===== src/rtl/attitude_pkg.sv =====
// Shared definitions for the attitude estimation pipeline: data width,
// tilt-filter FSM states, default gains and the 16-bit saturator.
package attitude_pkg;

  localparam int unsigned DATA_W = 16;

  localparam int unsigned                    DEF_DT_SHIFT    = 7;
  localparam int unsigned                    DEF_ALPHA_SHIFT = 5;
  localparam logic signed [DATA_W-1:0]       DEF_Z_MIN       = 16'sd1024;

  typedef enum logic [2:0] {
    IDLE,
    INT_R,
    BLEND_R,
    INT_P,
    BLEND_P
  } tilt_state_t;

  function automatic logic signed [DATA_W-1:0] sat16(input logic signed [DATA_W+1:0] v);
    if (v > 18'sd32767) begin
      return 16'sh7fff;
    end else if (v < -18'sd32768) begin
      return 16'sh8000;
    end else begin
      return v[DATA_W-1:0];
    end
  endfunction

endpackage


===== src/rtl/comp_axis_datapath.sv =====
// Combinational integrate/blend unit shared by the roll and pitch axes.
// i_blend=0: gyro integration of i_angle; i_blend=1: accel pull of i_angle (the prediction).
module comp_axis_datapath
  import attitude_pkg::*;
#(
  parameter int unsigned DT_SHIFT    = DEF_DT_SHIFT,
  parameter int unsigned ALPHA_SHIFT = DEF_ALPHA_SHIFT
) (
  input  logic signed [DATA_W-1:0] i_angle,
  input  logic signed [DATA_W-1:0] i_rate,
  input  logic signed [DATA_W-1:0] i_ref,
  input  logic                     i_acc_ok,
  input  logic                     i_blend,
  output logic signed [DATA_W-1:0] o_next
);

  logic signed [DATA_W+1:0] w_angle_ext;
  logic signed [DATA_W+1:0] w_rate_ext;
  logic signed [DATA_W+1:0] w_ref_ext;
  logic signed [DATA_W+1:0] w_sum;
  logic signed [DATA_W+1:0] w_err;
  logic signed [DATA_W+1:0] w_pull;

  assign w_angle_ext = $signed({{2{i_angle[DATA_W-1]}}, i_angle});
  assign w_rate_ext  = $signed({{2{i_rate[DATA_W-1]}},  i_rate});
  assign w_ref_ext   = $signed({{2{i_ref[DATA_W-1]}},   i_ref});

  // 18 bits hold every intermediate exactly, so only the final result is clamped
  assign w_sum  = w_angle_ext + (w_rate_ext >>> DT_SHIFT);
  assign w_err  = w_angle_ext - w_ref_ext;
  assign w_pull = w_angle_ext - (w_err >>> ALPHA_SHIFT);

  always_comb begin
    o_next = sat16(w_sum);
    if (i_blend) begin
      o_next = i_acc_ok ? sat16(w_pull) : i_angle;
    end
  end

endmodule


===== src/rtl/comp_filter_tilt.sv =====
// Complementary-filter tilt estimator: one shared integrate/blend datapath
// sequenced over roll then pitch for every accepted sample set.
module comp_filter_tilt
  import attitude_pkg::*;
#(
  parameter int unsigned              DT_SHIFT    = DEF_DT_SHIFT,
  parameter int unsigned              ALPHA_SHIFT = DEF_ALPHA_SHIFT,
  parameter logic signed [DATA_W-1:0] Z_MIN       = DEF_Z_MIN
) (
  input  logic                     clk,
  input  logic                     reset,
  input  logic                     sample_valid,
  input  logic signed [DATA_W-1:0] gyro_x,
  input  logic signed [DATA_W-1:0] gyro_y,
  input  logic signed [DATA_W-1:0] accl_x,
  input  logic signed [DATA_W-1:0] accl_y,
  input  logic signed [DATA_W-1:0] accl_z,
  output logic signed [DATA_W-1:0] roll,
  output logic signed [DATA_W-1:0] pitch,
  output logic                     angle_valid,
  output logic                     busy,
  output logic                     overrun
);

  tilt_state_t              r_state;
  logic signed [DATA_W-1:0] r_gx, r_gy, r_ax, r_ay;
  logic                     r_acc_ok;
  logic signed [DATA_W-1:0] r_pred;
  logic signed [DATA_W-1:0] r_roll, r_pitch;
  logic                     r_angle_valid, r_busy, r_overrun;

  logic signed [DATA_W-1:0] w_pitch_ref;
  logic signed [DATA_W-1:0] w_angle, w_rate, w_ref, w_next;
  logic                     w_blend;

  // Pitch reference is -accl_x; negating -32768 must clamp, not wrap
  assign w_pitch_ref = sat16(-$signed({{2{r_ax[DATA_W-1]}}, r_ax}));

  always_comb begin
    w_angle = r_pred;
    w_rate  = r_gx;
    w_ref   = r_ay;
    w_blend = 1'b0;
    case (r_state)
      INT_R: begin
        w_angle = r_roll;
        w_rate  = r_gx;
      end
      INT_P: begin
        w_angle = r_pitch;
        w_rate  = r_gy;
      end
      BLEND_R: begin
        w_blend = 1'b1;
        w_ref   = r_ay;
      end
      BLEND_P: begin
        w_blend = 1'b1;
        w_ref   = w_pitch_ref;
      end
      default: ;
    endcase
  end

  comp_axis_datapath #(
    .DT_SHIFT   (DT_SHIFT),
    .ALPHA_SHIFT(ALPHA_SHIFT)
  ) u_axis (
    .i_angle (w_angle),
    .i_rate  (w_rate),
    .i_ref   (w_ref),
    .i_acc_ok(r_acc_ok),
    .i_blend (w_blend),
    .o_next  (w_next)
  );

  always_ff @(posedge clk or posedge reset) begin
    if (reset) begin
      r_state       <= IDLE;
      r_gx          <= '0;
      r_gy          <= '0;
      r_ax          <= '0;
      r_ay          <= '0;
      r_acc_ok      <= 1'b0;
      r_pred        <= '0;
      r_roll        <= '0;
      r_pitch       <= '0;
      r_angle_valid <= 1'b0;
      r_busy        <= 1'b0;
      r_overrun     <= 1'b0;
    end else begin
      r_angle_valid <= 1'b0;
      r_overrun     <= sample_valid && (r_state != IDLE);
      case (r_state)
        IDLE: begin
          if (sample_valid) begin
            r_gx     <= gyro_x;
            r_gy     <= gyro_y;
            r_ax     <= accl_x;
            r_ay     <= accl_y;
            r_acc_ok <= (accl_z >= Z_MIN);
            r_busy   <= 1'b1;
            r_state  <= INT_R;
          end
        end
        INT_R: begin
          r_pred  <= w_next;
          r_state <= BLEND_R;
        end
        BLEND_R: begin
          r_roll  <= w_next;
          r_state <= INT_P;
        end
        INT_P: begin
          r_pred  <= w_next;
          r_state <= BLEND_P;
        end
        BLEND_P: begin
          r_pitch       <= w_next;
          r_angle_valid <= 1'b1;
          r_busy        <= 1'b0;
          r_state       <= IDLE;
        end
        default: begin
          r_busy  <= 1'b0;
          r_state <= IDLE;
        end
      endcase
    end
  end

  assign roll        = r_roll;
  assign pitch       = r_pitch;
  assign angle_valid = r_angle_valid;
  assign busy        = r_busy;
  assign overrun     = r_overrun;

endmodule

===== config.mk =====
export PLATFORM = ihp-sg13g2
export DESIGN_NAME = comp_filter_tilt
export DESIGN_NICKNAME = d
export VERILOG_FILES = /design/src/rtl/attitude_pkg.sv /design/src/rtl/comp_axis_datapath.sv /design/src/rtl/comp_filter_tilt.sv
export SDC_FILE = /design/constraint.sdc
export NUM_CORES = 1
export LEC_CHECK = 0
export BUFFER_PORTS_ARGS = -buffer_cell sg13g2_buf_2
export CAP_MARGIN = 20
export CORE_MARGIN = 20
export CORE_UTILIZATION = 55
export DETAILED_ROUTE_END_ITERATION = 7
export HOLD_SLACK_MARGIN = 0.1
export PLACE_DENSITY = 0.73
export SYNTH_ARGS = -nofsm -noshare
export SYNTH_HDL_FRONTEND = slang
export SYNTH_HIERARCHICAL = 1
export SYNTH_SLANG_ARGS = --single-unit

===== constraint.sdc =====
create_clock -name clk -period 6.9 [get_ports clk]
set_input_delay 1.38 -clock clk [delete_from_list [all_inputs] [get_ports clk]]
set_output_delay 1.38 -clock clk [all_outputs]
set_load 0.05 [all_outputs]

==> parameters.txt, run 1 <==
Parameter                              Value

Route
  WL final    24.7 mm
  Number of design-rule violations left by the first detailed-router iteration    378
  Post-DR vias/cell    6.31
  Vias    6490
  Post-route DRC violation count    0
  Number of detailed-route iterations in the first pass    5
  Average wire length per cell after detail routing    24.0 um
  DRT antenna net count    0

Timing
  Worst slew margin relative to its limit    77.3%
  Final setup vio count    0
  Fin. max-slew vios    0
  Min setup slack post-route    2.34 ns
  Setup repair after global routing missed its margin    no
  Aggregate negative setup slack    0 ns
  Pins over their fanout limit    1
  Max Fclk    0.220 GHz
  Count of endpoints failing hold in the final timing report    0
  Skew final    0.00524 ns
  Min Tclk post-route    4.56 ns
  Final worst path period share    roughly two thirds
  Transition time at the pin with the least slew margin    ~0.57 ns

Place
  Worst Setup Slack post-DPL    2.36 ns
  Last weighted congestion value of the routability-driven placer    0.536
  Number of input and output port buffers inserted    93
  HPWL reported at the end of detailed placement    20.1 mm

Global route
  GRT Util Overall    roughly 8.7%
  Number of antenna violations at the first check in global routing    0
  Maximum number of pins on one net before global-route repair    17
  Remaining Overflow, GRT    0
  First-pass GRT wire length    39.2 mm
  Vias in the first global route    between 6000 and 7000

Setup path
  Data required time at the worst endpoint    7.07 ns
  Timing startpoint of the critical path    r_ax[8]
  End of the worst register-to-register path    roll[11]
  WP data arrival    4.73 ns
  Kind of launch point of the worst setup path    flip-flop
  Launch point of the worst reg-to-reg path    r_ax[8]
  Register-to-Register Setup Slack    2.34 ns
  Crit Path Class    reg -> reg
  Top fanout value on the critical path    8
  Category of the worst setup path capture point    flip-flop
  Logic depth of the worst register-to-register path    21

Worst hold path
  Min-Delay Path Class    reg -> reg
  Number of cells on the worst hold path    2
  Startpoint of the worst hold path    r_pred[13]
  Worst Hold End    r_pred[13]

Clock network
  CTS Sinks    105
  Number of resized instances in the post-cts repair step    0
  H-tree levels    4
  TritonCTS clock tree    built
  Largest buffer count on any clock path    2
  Clock latency on the worst-skew pair    about 0.3 ns
  Post-CTS Setup Inserts    0
  Buffer type at the clock tree root    buf_8
  Clock buffer count from CTS    17
  Hold-fix buffers, CTS    0
  Clk slew on worst S/H paths    0.03 ns

Synth
  Synthesis warning total    4
  Post-Syn Area per Cell    14.7 um^2
  Number of cells produced by synthesis    909
  Post-Synthesis Net Count    992
  Post-Synthesis Cell Area    13400 um^2

Floorplan
  Die span in y    approximately 200 um
  Placeable Area    between 20000 and 25000 um^2
  Die Footprint    about 38000 um^2
  Well Taps    0
  Die width    between 150 and 200 um
  Starting utilization of the core area    56.8%
  Row cnt    40
  Boundary Pins    118

Finish
  Area grow syn2layout    11.1%
  Count of nets after finishing    1106
  Number of antenna diodes    0
  Ratio of cells with drive above 1 in the final layout    between 10% and 20%

Run
  Max-cap violations    0

Run status
  Failing checks    fanout limit
  Result of the run    finished with violations
layout by cell type (no fill, tap or decap), types with 2 or more instances in the layout:
master	n
nor2b_1	35
nand4_1	8
o21ai_1	116
or3_1	6
nand3_1	17
buf_2	93
buf_1	75
a21o_1	12
xnor2_1	38
nor2_1	33
nor3_1	22
a221oi_1	20
nor4_1	14
and4_1	6
nand2_1	106
xor2_1	19
a21oi_1	54
inv_1	60
nand2b_1	22
dfrbpq_1	105
and2_1	16
nor2b_2	2
a22oi_1	24
mux2_1	65
nor4_2	2
nand3b_1	8
and3_1	10
a21oi_2	3
or2_1	12
buf_16	16
or4_1	2
per-stage QoR:
stage	hold WS, ns	utilization (%)	std cells	cell area [um^2]
after detailed placement	0.280	59.8	1004	14100
final	0.288	63.1	1028	14800
after global placement	0.274	59.8	1004	14100
after CTS	0.288	63.1	1028	14800
after floorplan	0.266	-	909	13400
after global routing	0.305	63.1	1028	14800
critical path, stage by stage (launching register included):
cell	delay (ns)
dfrbpq_1	0.24
or4_1	0.25
nor4_2	0.32
a21oi_2	0.22
a22oi_1	0.29
nor2b_1	0.18
nor2b_1	0.11
and4_1	0.11
a221oi_1	0.49
a221oi_1	0.35
a221oi_1	0.28
o21ai_1	0.12
a21oi_1	0.17
xnor2_1	0.17
and2_1	0.13
nand3b_1	0.11
a21oi_2	0.21
xnor2_1	0.15
mux2_1	0.18
a221oi_1	0.15
inv_1	0.09
o21ai_1	0.10
cell type report:
type                    instances  area, um^2
clock buffers                  17         749
clock inverters                 7        38.1
fillers                      1260        8670
inverters                      54         296
multi-input cells             677        7230
flip-flops and latches        105        5140
repair buffers                168        1390
registers in the layout (all words and copies together) (netlist names), 3 cells and up:
name and flops:
r_gy 9, r_ax 16, pitch 16, r_gx 9
r_pred 16, r_state 3, roll 16, r_ay 16
per-layer routing:
metal	routed length [um]	vias up	share of wire (%)	global-route usage [%]
Metal1	-	3453	-	-
Metal5	9	-	0.036	0
Metal3	11500	143	47	14.7
Metal2	12500	2889	51	20.6
Metal4	660	5	2.7	0
how the worst max path moves through the flow:
stage / end / cells past startpoint
floorplan: r_pred[11] / 25
global placement: pitch[11] / 21
detailed placement: roll[11] / 21
CTS: roll[11] / 21
global route: roll[11] / 21
finish: roll[11] / 21
Power of run 1 is left out: the tool's default activity adds up to more than one toggle a clock period on the data nets, which glitch-free logic cannot reach.
==> inputs of run 2 (changes only) <==
- clock period: 6.9 -> 4.25 ns (I/O delays scaled with it)
==> parameters.txt, run 2 (same netlist as run 1, synthesis figures left out) <==
Parameter                              Value

Run status
  Result of the run    finished with violations
  Failing checks    fanout limit

Global route
  Maximum number of pins on one net before global-route repair    17
  Remaining Overflow, GRT    0
  Number of antenna violations at the first check in global routing    0
  First-pass GRT wire length    39.3 mm
  Vias in the first global route    6340
  GRT Util Overall    8.69%

Timing
  Transition time at the pin with the least slew margin    roughly 0.4 ns
  Pins over their fanout limit    1
  Setup repair after global routing missed its margin    yes
  Min Tclk post-route    a little under 4 ns
  Worst slew margin relative to its limit    84.1%
  Fin. max-slew vios    0
  Aggregate negative setup slack    0 ns
  Final setup vio count    0
  Count of endpoints failing hold in the final timing report    0
  Skew final    approximately 0.009 ns
  Max Fclk    0.253 GHz
  Final worst path period share    a little over 90%

Setup path
  Cell chain of the critical path    or3_1 -> nor3_2 -> buf_1 -> a22oi_1 -> o21ai_1 -> nand2b_1 -> nand3_1 -> nand3b_1 -> a221oi_1 -> buf_2 -> buf_1 -> o21ai_1 -> xor2_1 -> a221oi_1 -> nor3_1 -> o21ai_1 -> nand4_1 -> a221oi_1 -> a21oi_2 -> xnor2_1 -> mux2_1 -> a221oi_1 -> inv_1 -> o21ai_1
  WP data arrival    about 4.1 ns
  Largest delay share family, worst path    compound AO/OA/AOI/OAI gates
  Highest cell delay on the worst timing path    between 0.2 and 0.3 ns
  Kind of launch point of the worst setup path    flip-flop
  Crit Path Class    reg -> reg
  Data required time at the worst endpoint    4.43 ns
  Category of the worst setup path capture point    flip-flop
  Top fanout value on the critical path    7
  Cell with the largest stage delay on the worst path    or3_1
  Combined buffer and inverter count along the critical path    4

Finish
  Top library cells by usage in the layout, fill and taps aside    o21ai_1 (116), nand2_1 (106), dfrbpq_1 (105)
  Number of antenna diodes    0
  Count of filler cells inserted in the layout    1219
  Most frequent standard cell in the layout excluding fill and tap cells    o21ai_1
  Final design utilization    64.2%
  Post-route cell area    ~15000 um^2
  Ratio of cells with drive above 1 in the final layout    about an eighth
  Area grow syn2layout    12.9%
  Count of nets after finishing    roughly 1100
  Non-filler instance count after layout    1058

Clock network
  Clock latency on the worst-skew pair    about 0.31 ns
  H-tree levels    4
  Buffer type at the clock tree root    buf_8
  CTS Sinks    105
  Largest buffer count on any clock path    2
  Clock buffer count from CTS    17
  TritonCTS clock tree    built
  Clk slew on worst S/H paths    0.03 ns

Floorplan
  Die span in y    196 um
  Well Taps    0
  Boundary Pins    118
  Placeable Area    23500 um^2
  Row cnt    40
  Starting utilization of the core area    roughly 57%
  Die width    196 um
  Die Footprint    38400 um^2

Route
  Post-route DRC violation count    0
  Number of design-rule violations left by the first detailed-router iteration    349
  Number of detailed-route iterations in the first pass    4
  DRT antenna net count    0
  Vias    approximately 6500
  WL final    25.0 mm
  Average wire length per cell after detail routing    23.6 um
  Post-DR vias/cell    slightly above 6

Worst hold path
  Min-Delay Path Class    reg -> reg

Place
  Placed instance count    1027
  HPWL reported at the end of detailed placement    about 20 mm
  Number of input and output port buffers inserted    93
  Last weighted congestion value of the routability-driven placer    0.540
  Placed cell areas    14200 um^2

Run
  Max-cap violations    0
-- run 2: changes by cell type in the layout (fill, tap and decap cells not counted), sizes merged --
| cell | previous run | this run |
|---|---|---|
| buf | 185 | 215 |
-- run 2: worst paths after layout --
check | from | endpoint | slack, ns | cells after the start
setup reg to reg | r_ax[3] | r_pred[11] | 0.29 | 24
hold reg to reg | r_pred[14] | r_pred[14] | 0.29 | 2
max in group asynchronous | reset | roll[11] | 2.47 | 6
hold / removal | r_pred[14] | r_pred[14] | 0.29 | 2
setup / recovery | r_ax[3] | r_pred[11] | 0.29 | 24
min in group asynchronous | reset | r_ay[3] | 0.87 | 2
-- run 2: tightest hold or removal path: stages, from the launching register on --
cell and delay, ns:
dfrbpq_1 0.17, nand2_1 0.04, o21ai_1 0.04
-- run 2: through the flow --
step	hold WS (ns)	worst slack, ns
after floorplan	0.266	0.721
after global placement	0.275	0.245
final	0.286	0.295
after global routing	0.305	-0.0595
after CTS	0.289	0.178
after detailed placement	0.280	0.194
-- run 2: layout make-up --
class                   instances  area [um^2]  area share, %
clock buffers                  17          749           4.97
clock inverters                 7         38.1          0.252
inverters                      54          296           1.96
multi-input cells             677         7250           48.0
flip-flops and latches        105         5140           34.1
repair buffers                198         1610           10.7
-- run 2: repair_timing --
| item | 4_1_cts | 5_1_grt |
|---|---|---|
| resized for setup | 0 | 2 |
| setup buffers | 0 | 7 |
| setup endpoints to repair | 0 | 30 |
| hold buffers | 0 | 0 |
-- run 2: metal layers --
layer   routed length, um  share of wire [%]  global-route usage (%)
Metal2              12600                 50                    20.7
Metal3              11700                 47                    14.7
Metal4                690                2.8                  0.0345
Metal5                  0                  0                       0
Power of run 2 is left out for the same reason.
